### src/rtl/mem_bus_adapter.sv
// Bus master that turns one byte/half/word memory op into a single 32-bit
// bus transaction, with lane steering, read extension, fault and timeout reporting.
module mem_bus_adapter #(
  parameter int unsigned TIMEOUT_CYCLES = 255,
  parameter int unsigned CNT_W          = 8
) (
  input  logic        clk,
  input  logic        reset,
  input  logic        start,
  input  logic        is_write,
  input  logic        is_unsigned,
  input  logic [1:0]  op,
  input  logic [31:0] addr,
  input  logic [31:0] wdata,
  output logic        busy,
  output logic        done,
  output logic [31:0] rdata,
  output logic        error,
  output logic        bus_req,
  output logic        bus_we,
  output logic [29:0] bus_addr,
  output logic [3:0]  bus_be,
  output logic [31:0] bus_wdata,
  input  logic        bus_ack,
  input  logic        bus_err,
  input  logic [31:0] bus_rdata
);

  localparam logic [1:0] OP_BYTE = 2'b00;
  localparam logic [1:0] OP_HALF = 2'b01;
  localparam logic [1:0] OP_WORD = 2'b10;
  localparam logic [CNT_W-1:0] CNT_LAST = CNT_W'(TIMEOUT_CYCLES - 1);

  typedef enum logic [1:0] {S_IDLE, S_REQ, S_FINISH} state_e;

  state_e            state_q;
  logic [CNT_W-1:0]  cnt_q;
  logic [1:0]        op_q;
  logic [1:0]        lane_q;
  logic              uns_q;
  logic              busy_q, done_q, error_q;
  logic [31:0]       rdata_q;
  logic              bus_req_q, bus_we_q;
  logic [29:0]       bus_addr_q;
  logic [3:0]        bus_be_q;
  logic [31:0]       bus_wdata_q;

  logic              fault_c;
  logic [3:0]        be_c;
  logic [31:0]       wdata_c;
  logic [7:0]        rd_byte_c;
  logic [15:0]       rd_half_c;
  logic [31:0]       rd_ext_c;

  // Alignment / size check and lane steering for the op presented with start
  always_comb begin
    fault_c = 1'b0;
    be_c    = 4'hF;
    wdata_c = wdata;
    unique case (op)
      OP_BYTE: begin
        be_c    = 4'b0001 << addr[1:0];
        wdata_c = {4{wdata[7:0]}};
      end
      OP_HALF: begin
        fault_c = addr[0];
        be_c    = addr[1] ? 4'b1100 : 4'b0011;
        wdata_c = {2{wdata[15:0]}};
      end
      OP_WORD: fault_c = (addr[1:0] != 2'b00);
      default: fault_c = 1'b1;
    endcase
  end

  // Extract the addressed lane of the returned word and extend it
  always_comb begin
    rd_byte_c = bus_rdata[7:0];
    unique case (lane_q)
      2'd0:    rd_byte_c = bus_rdata[7:0];
      2'd1:    rd_byte_c = bus_rdata[15:8];
      2'd2:    rd_byte_c = bus_rdata[23:16];
      default: rd_byte_c = bus_rdata[31:24];
    endcase
    rd_half_c = lane_q[1] ? bus_rdata[31:16] : bus_rdata[15:0];
    unique case (op_q)
      OP_BYTE: rd_ext_c = uns_q ? {24'h0, rd_byte_c} : {{24{rd_byte_c[7]}}, rd_byte_c};
      OP_HALF: rd_ext_c = uns_q ? {16'h0, rd_half_c} : {{16{rd_half_c[15]}}, rd_half_c};
      default: rd_ext_c = bus_rdata;
    endcase
  end

  // Control FSM with all outputs registered
  always_ff @(posedge clk) begin
    if (reset) begin
      state_q     <= S_IDLE;
      cnt_q       <= '0;
      op_q        <= 2'b00;
      lane_q      <= 2'b00;
      uns_q       <= 1'b0;
      busy_q      <= 1'b0;
      done_q      <= 1'b0;
      error_q     <= 1'b0;
      rdata_q     <= 32'h0;
      bus_req_q   <= 1'b0;
      bus_we_q    <= 1'b0;
      bus_addr_q  <= 30'h0;
      bus_be_q    <= 4'h0;
      bus_wdata_q <= 32'h0;
    end else begin
      done_q <= 1'b0;
      unique case (state_q)
        S_IDLE: begin
          error_q <= 1'b0;
          if (start) begin
            op_q   <= op;
            lane_q <= addr[1:0];
            uns_q  <= is_unsigned;
            busy_q <= 1'b1;
            if (fault_c) begin
              error_q <= 1'b1;
              state_q <= S_FINISH;
            end else begin
              bus_req_q   <= 1'b1;
              bus_we_q    <= is_write;
              bus_addr_q  <= addr[31:2];
              bus_be_q    <= be_c;
              bus_wdata_q <= wdata_c;
              cnt_q       <= '0;
              state_q     <= S_REQ;
            end
          end
        end
        S_REQ: begin
          if (bus_ack) begin
            bus_req_q <= 1'b0;
            bus_we_q  <= 1'b0;
            error_q   <= bus_err;
            if (!bus_we_q) rdata_q <= bus_err ? 32'h0 : rd_ext_c;
            state_q   <= S_FINISH;
          end else if ((TIMEOUT_CYCLES != 0) && (cnt_q == CNT_LAST)) begin
            bus_req_q <= 1'b0;
            bus_we_q  <= 1'b0;
            error_q   <= 1'b1;
            state_q   <= S_FINISH;
          end else begin
            cnt_q <= cnt_q + CNT_W'(1);
          end
        end
        S_FINISH: begin
          done_q  <= 1'b1;
          busy_q  <= 1'b0;
          state_q <= S_IDLE;
        end
        default: state_q <= S_IDLE;
      endcase
    end
  end

  assign busy      = busy_q;
  assign done      = done_q;
  assign error     = error_q;
  assign rdata     = rdata_q;
  assign bus_req   = bus_req_q;
  assign bus_we    = bus_we_q;
  assign bus_addr  = bus_addr_q;
  assign bus_be    = bus_be_q;
  assign bus_wdata = bus_wdata_q;

endmodule

### config.mk
export PLATFORM = asap7
export DESIGN_NAME = mem_bus_adapter
export DESIGN_NICKNAME = d
export VERILOG_FILES = /design/src/rtl/mem_bus_adapter.sv
export SDC_FILE = /design/constraint.sdc
export NUM_CORES = 1
export LEC_CHECK = 0
export ABC_AREA = 1
export ABC_CLOCK_PERIOD_IN_PS = 500
export BUFFER_PORTS_ARGS = -buffer_cell BUFx2_ASAP7_75t_R
export CORE_AREA = 1 1 20 10.8
export CORNER = WC
export DETAILED_ROUTE_END_ITERATION = 6
export DIE_AREA = 0 0 21 11.8
export GPL_ROUTABILITY_DRIVEN = 0
export GPL_TIMING_DRIVEN = 0
export PLACE_DENSITY = 0.82
export SLEW_MARGIN = 40
export SYNTH_ARGS = -nofsm -noshare
export SYNTH_HDL_FRONTEND = slang
export SYNTH_SLANG_ARGS = --single-unit
### constraint.sdc
# times in ps, capacitances in fF
create_clock -name clk -period 500 [get_ports clk]
set_input_delay 100 -clock clk [delete_from_list [all_inputs] [get_ports clk]]
set_output_delay 100 -clock clk [all_outputs]
set_load 2 [all_outputs]
==> metrics.yaml, run 1 <==
routing:
  vias: 7659
  wl_per_cell_um: 2.08
  routed_wirelength_um: 2300
  drtAntennaViolNets: 0
  routed_via_density: 6.91
  drc_errors: 0
  drt_iter0_markers: 112
  dr.pass1.iters: 3
sta:
  slew_headroom_pct: 60.1
  fin_skew_ps: 8.04
  fin_crit_sh_pct: 92.4
  tightest_slew_ps: 128
  fin_crit_ps: 462
  setup_tns_ps: 0
  rsz0062_at_grt: "false"
  finalSetupViolCount: 0
  hold_violations: 0
  fmax_mhz: 2160
  final-max-slew-violation-count: 0
finish:
  ff_latch_area_um2: 34.4
  antenna_cells: 0
  nFillCells: 1026
  fin_util_pct: 64.3
  area_growth_pct: 24.2
  finalNetCount: 1131
  multiInputGateArea_um2: 49.8
  drive_gt1_share_pct: 35.7
synthesis:
  synthCells: 802
  synth_area_leaders: "DFFHQNx1 (36%), AOI21x1 (14%), OAI21x1 (8.4%), NAND2x1 (7.3%), INVx1 (6.8%)"
  synth.distinct_cells: 27
  synth_area_leader_cell: "DFFHQNx1"
  syn_nets: 907
  avgSynthCellArea_um2: 0.119
  ys.warnings.count: 1
  synth_top_cell_area_share_pct: 36.0
  syn_area_um2: 95.5
  ys_seq_elements: 118
  ys_seq_area_share_pct: 36.0
run_status:
  status: "finished clean"
worst_setup_path:
  crit_chain: "XOR2x1 -> INVx3 -> NAND2x2 -> NAND2x2 -> AOI21x1 -> BUFx6f -> OAI21x1 -> AOI21x1"
  required_ps: 594
  start_kind: "flip-flop"
  cpPeakStageDelay_ps: 120
  slowest_stage: "DFFHQNx1"
  timing.rr.start: "lane_q[0]$_SDFFE_PP0P_"
  cpLargestDelayFamily: "flip-flops"
  cp-end-kind: "flip-flop"
  worst-path-buf-inv: 2
  startpoint: "lane_q[0]$_SDFFE_PP0P_"
  cp_data_arrival_time_ps: 556
  worstPathMaxFanout: 10
  worstSetupPathType: "reg -> reg"
run:
  cap_viol_max_count: 0
die:
  std_cell_rows: 36
  io_pins: 208
  chipWidth_um: 21
  die_y_um: 11.8
  coreArea_um2: 184
  dieArea_um2: 248
  start_util_pct: 51.8
worst_hold_path:
  min_from: "addr[30]"
  hp-class: "in -> reg"
clocking:
  cts_buffer_depth: 2
  root_buffer: "BUFx4"
  cts_tree: "done"
  post-cts-setup-buffers: 0
  clock_sinks: 118
  path_clk_slew_ps: 22
  htree_levels: 4
  cts_resized: 0
  clk_latency_ps: 123
  numCtsBuffers: 17
  cts_hold_buffers: 0
global_route:
  grt-ovfl-total: 0
  grt_pass1_vias: 7188
  grt_max_degree: 17
  grt_usage_pct: 11.6
  grt_pass1_wl_um: 3570
placement:
  port_buffers: 205
  hpwl_um: 1870
pwr:
  peakVddDrop_v: 0.00258
  powerDensity_nw_per_um2: 5840
  power_leakage_nw: 1520
## registers in the layout (all words and copies together) (netlist names), 2 cells and up
signal,flops
bus_addr,30
bus_be,4
bus_wdata,32
cnt_q,8
lane_q,2
op_q,2
rdata,32
state_q,2
## cell type report
class,count,share of cell area [%]
Buffer,52,3.63
Clock buffer,28,4.96
Clock inverter,2,0.123
Inverter,155,5.86
Multi-Input combinational cell,477,42.0
Sequential cell,118,29.0
Tap cell,72,1.77
Timing Repair Buffer,205,12.6
## per-stage QoR
stage | std cells | cell area [um2] | total power, W | worst slack, ps | hold slack, ps
finish | 1109 | 119 | 0.000693 | 38.1 | 11.1
global route | 1109 | 119 | 0.000712 | 24.8 | 3.77
CTS | 1109 | 119 | 0.000695 | 42.5 | 8.12
detailed placement | 1079 | 112 | 0.000415 | 24.8 | 78.2
global placement | 1079 | 112 | 0.000414 | 28.3 | 78.1
floorplan | 802 | 95.5 | 0.000373 | 89.7 | 75.8
## synthesized netlist by cell type, drive strengths merged
library cell,instances
AND2,32
OA211,6
INV,155
OR3,4
OAI22,5
NOR2,43
NAND2,86
DFFHQN,118
AO21,56
OA21,31
AND3,7
OAI21,69
AND4,2
AO22,11
AOI221,5
BUF,52
AOI22,3
XOR2,1
AOI21,116
## worst register-to-register path, stage by stage (launching register included)
cell and delay (ps):
DFFHQNx1 120, XOR2x1 63, INVx3 31, NAND2x2 30, NAND2x2 22, AOI21x1 63, BUFx6f 58, OAI21x1 25
AOI21x1 21
## cells by family (layout without fill, tap and decap cells)
| family | Yosys count | in the layout | share of synthesized area (%) |
|---|---|---|---|
| AOI/OAI and AO/OA | 302 | 302 | 35.6 |
| xor gates and xnor gates | 1 | 1 | 0.183 |
| buffers and inverters | 207 | 442 | 11.8 |
| DFF | 118 | 118 | 36.0 |
| and+or+nand+nor | 174 | 174 | 16.4 |
## per-layer routing
layer	GRT usage (%)	routed length, um	vias up
M5	3.45	115	0
M1	-	-	3006
M2	29.1	920	3909
M6	0	0	0
M4	7.96	434	142
M7	0	0	-
M3	17.3	833	602
## layout by cell type, fill, tap and decap left out
master,count
BUFx4f,5
INVx1,148
AND4x1,2
OA21x2,31
BUFx6f,3
DFFHQNx1,118
AO22x1,11
OAI22x1,5
BUFx24,3
BUFx10,20
INVx3,4
NOR2x2,1
OR3x1,4
XOR2x1,1
OA211x2,6
AOI21x1,116
BUFx2,242
AOI22x1,3
OAI21x1,69
NAND2x1,80
AOI221x1,5
AND3x1,7
BUFx3,11
NOR2x1,42
NAND2x2,6
BUFx4,1
AO21x1,56
INVx2,4
INVx4,1
AND2x2,32
## final timing paths
check             slack (ps)  cells after the start                         to
hold reg to reg           78                      1  bus_addr[11]$_SDFFE_PP0P_
setup / recovery          38                      8     rdata[26]$_SDFFE_PP0P_
hold / removal            11                      3  bus_addr[28]$_SDFFE_PP0P_
setup reg to reg          38                      8     rdata[26]$_SDFFE_PP0P_
## report_power, final
group / total [W] / internal, W / switching [W]
Sequential: 0.000254 / 0.000244 / 0.00000968
Combinational: 0.000155 / 0.0000636 / 0.0000907
Clock: 0.000283 / 0.000192 / 0.0000913
Total: 0.000693 / 0.000499 / 0.000192
(Power assumes the default switching activity.)
==> run 2, diff against run 1 <==
--- a/config.mk
+++ b/config.mk
@@ -7,14 +7,14 @@
 export LEC_CHECK = 0
 export ABC_AREA = 1
 export ABC_CLOCK_PERIOD_IN_PS = 500
-export BUFFER_PORTS_ARGS = -buffer_cell BUFx2_ASAP7_75t_R
-export CORE_AREA = 1 1 20 10.8
+export CORE_AREA = 1 1 19.8 10.7
 export CORNER = WC
 export DETAILED_ROUTE_END_ITERATION = 6
-export DIE_AREA = 0 0 21 11.8
+export DIE_AREA = 0 0 20.8 11.7
+export DONT_BUFFER_PORTS = 1
 export GPL_ROUTABILITY_DRIVEN = 0
 export GPL_TIMING_DRIVEN = 0
-export PLACE_DENSITY = 0.82
+export PLACE_DENSITY = 0.73
 export SLEW_MARGIN = 40
 export SYNTH_ARGS = -nofsm -noshare
 export SYNTH_HDL_FRONTEND = slang
==> run 2 against run 1 <==
Non-clock buffer count decreased by 154. Routed wire length decreased by 2.7%. Clock skew increased by 0.29 ps. First-iteration DRC count increased by 8.0%. Core utilization decreased by 3.5 points. Clock power increased by 8.1%. Sequential power about the same. Total power about the same. Setup slack improved by 7.1 ps. Combinational power decreased by 14%. Register-to-register slack improved by 7 ps. Maximum frequency increased by 1.6%. Critical path type unchanged.
==> metrics.yaml, run 2 (same netlist as run 1, synthesis figures left out) <==
clocking:
  cts_resized: 0  # unchanged
  cts_hold_buffers: 46  # +46
  cts_buffer_depth: 2  # unchanged
  clock_sinks: 118  # unchanged
  path_clk_slew_ps: 24  # +2 ps
  cts_tree: "done"
  root_buffer: "BUFx4"
  clk_latency_ps: 125  # +2 ps
  numCtsBuffers: 17  # unchanged
  htree_levels: 4  # unchanged
  post-cts-setup-buffers: 0  # unchanged
worst_setup_path:
  cpPeakStageDelay_ps: 119  # about the same
  required_ps: 597  # +3 ps
  slowest_stage: "DFFHQNx1"
  cp_data_arrival_time_ps: 551  # -4 ps
  worstPathMaxFanout: 10  # unchanged
  crit_chain: "XOR2x1 -> INVx3 -> NAND2x2 -> NAND2x2 -> AOI21x1 -> BUFx6f -> OAI21x1 -> AOI21x1"
  cp-end-kind: "flip-flop"
  cpLargestDelayFamily: "flip-flops"
  r2r_setup_slack_ps: 45  # +7 ps
  worst-path-buf-inv: 2  # unchanged
  start_kind: "flip-flop"
  worstSetupPathType: "reg -> reg"
die:
  coreArea_um2: 177  # -3.9%
  std_cell_rows: 35  # -2.8%
  chipWidth_um: 20.8  # -0.95%
  start_util_pct: 53.9  # +2.1 points
  die_y_um: 11.7  # -0.85%
  io_pins: 208  # unchanged
  dieArea_um2: 243  # -1.8%
routing:
  routed_wirelength_um: 2240  # -2.7%
  routed_via_density: 7.42  # +7.5%
  drt_iter0_markers: 121  # +8.0%
  route.m4.wl_um: 308  # -29%
  drtAntennaViolNets: 0  # unchanged
  routed-wl-m3_um: 900  # +8.0%
  drc_errors: 0  # unchanged
  vias: 7090  # -7.4%
  wl_per_cell_um: 2.35  # +13%
  dr.pass1.iters: 4  # +1
  m2_length_um: 885  # -3.8%
finish:
  drive_gt1_share_pct: 24.6  # -11 points
  antenna_cells: 0  # unchanged
  layout.cells.most_common: "INVx1"
  area_growth_pct: 12.9
  finalNetCount: 977  # -14%
  layout_common_cells: "INVx1 (148), DFFHQNx1 (118), AOI21x1 (116), BUFx2 (88), NAND2x1 (80)"
pwr:
  powerDensity_nw_per_um2: 6430  # +10%
  power_leakage_nw: 1290  # -15%
  total_power_w: 0.000693  # about the same
  peakVddDrop_v: 0.00237  # -8.2%
global_route:
  grt_pass1_vias: 6767  # -5.9%
  grt_max_degree: 17  # unchanged
  grt_usage_pct: 11.3  # -0.24 points
  grt-ovfl-total: 0  # unchanged
  grt_pass1_wl_um: 3470  # -2.8%
sta:
  hold_violations: 0  # unchanged
  tightest_slew_ps: 140  # +12.3 ps
  slew_headroom_pct: 56.2  # -3.8 points
  rsz0062_at_grt: "false"
  final-max-slew-violation-count: 0  # unchanged
  setup_tns_ps: 0  # unchanged
  fin_crit_sh_pct: 91.0  # -1.4 points
  fin_crit_ps: 455  # -7.08 ps
  finalSetupViolCount: 0  # unchanged
  fmax_mhz: 2200  # +1.6%
  fin_skew_ps: 8.33  # +0.291 ps
run_status:
  status: "finished clean"
placement:
  port_buffers: 0  # -100%
  hpwl_um: 1790  # -4.7%
run:
  cap_viol_max_count: 0  # unchanged
worst_hold_path:
  hp-class: "in -> reg"
==> run 2: per-layer routing <==
metal  part of all wire, %  track usage (%)
M5                     6.6             4.63
M7                       0                0
M6                       0                0
M4                      14             5.29
M3                      40             18.9
M2                      39             27.2
==> run 2: power by group <==
| part | total (W) | internal, W | leakage, nW | switching (W) |
|---|---|---|---|---|
| combinational | 0.000134 | 0.0000497 | 842 | 0.0000832 |
| clock | 0.000306 | 0.000202 | 136 | 0.000103 |
| sequential | 0.000254 | 0.000243 | 313 | 0.00000992 |
==> run 2: cell type report <==
| cell class | count | area, um2 |
|---|---|---|
| multi-input combinational | 477 | 49.8 |
| buffer | 52 | 4.30 |
| sequential | 118 | 34.4 |
| clock inverter | 7 | 0.729 |
| timing repair buffer | 51 | 3.72 |
| clock buffer | 25 | 5.85 |
| inverter | 155 | 6.94 |
| tap | 70 | 2.04 |
| fill | 874 | 69.3 |
==> run 2: final timing paths <==
check,from,to,cells after the start
worst max-delay path,lane_q[0]$_SDFFE_PP0P_,rdata[27]$_SDFFE_PP0P_,8
worst min-delay path,wdata[13],bus_wdata[13]$_SDFFE_PP0P_,3
worst max register to register,lane_q[0]$_SDFFE_PP0P_,rdata[27]$_SDFFE_PP0P_,8
worst min register to register,bus_addr[21]$_SDFFE_PP0P_,bus_addr[21]$_SDFFE_PP0P_,1
==> run 2: metrics by stage <==
step           instances  hold WS [ps]  area [um2]  utilization, %  worst slack, ps
2_1_floorplan        802          75.8        95.5               -             89.7
3_3_place_gp         872          77.7        97.5            55.1             52.2
3_5_place_dp         872          78.2        97.5            55.1             49.3
4_1_cts              950         0.142         107            60.7             46.3
5_1_grt              955         0.660         108            60.9             27.9
6_report             955          5.63         108            60.9             45.2
==> run 2: worst reg2reg max path, stage by stage, from the launching register on <==
cell and delay [ps]:
DFFHQNx1 119, XOR2x1 62, INVx3 30, NAND2x2 27, NAND2x2 20, AOI21x1 69
BUFx6f 60, OAI21x1 23, AOI21x1 20
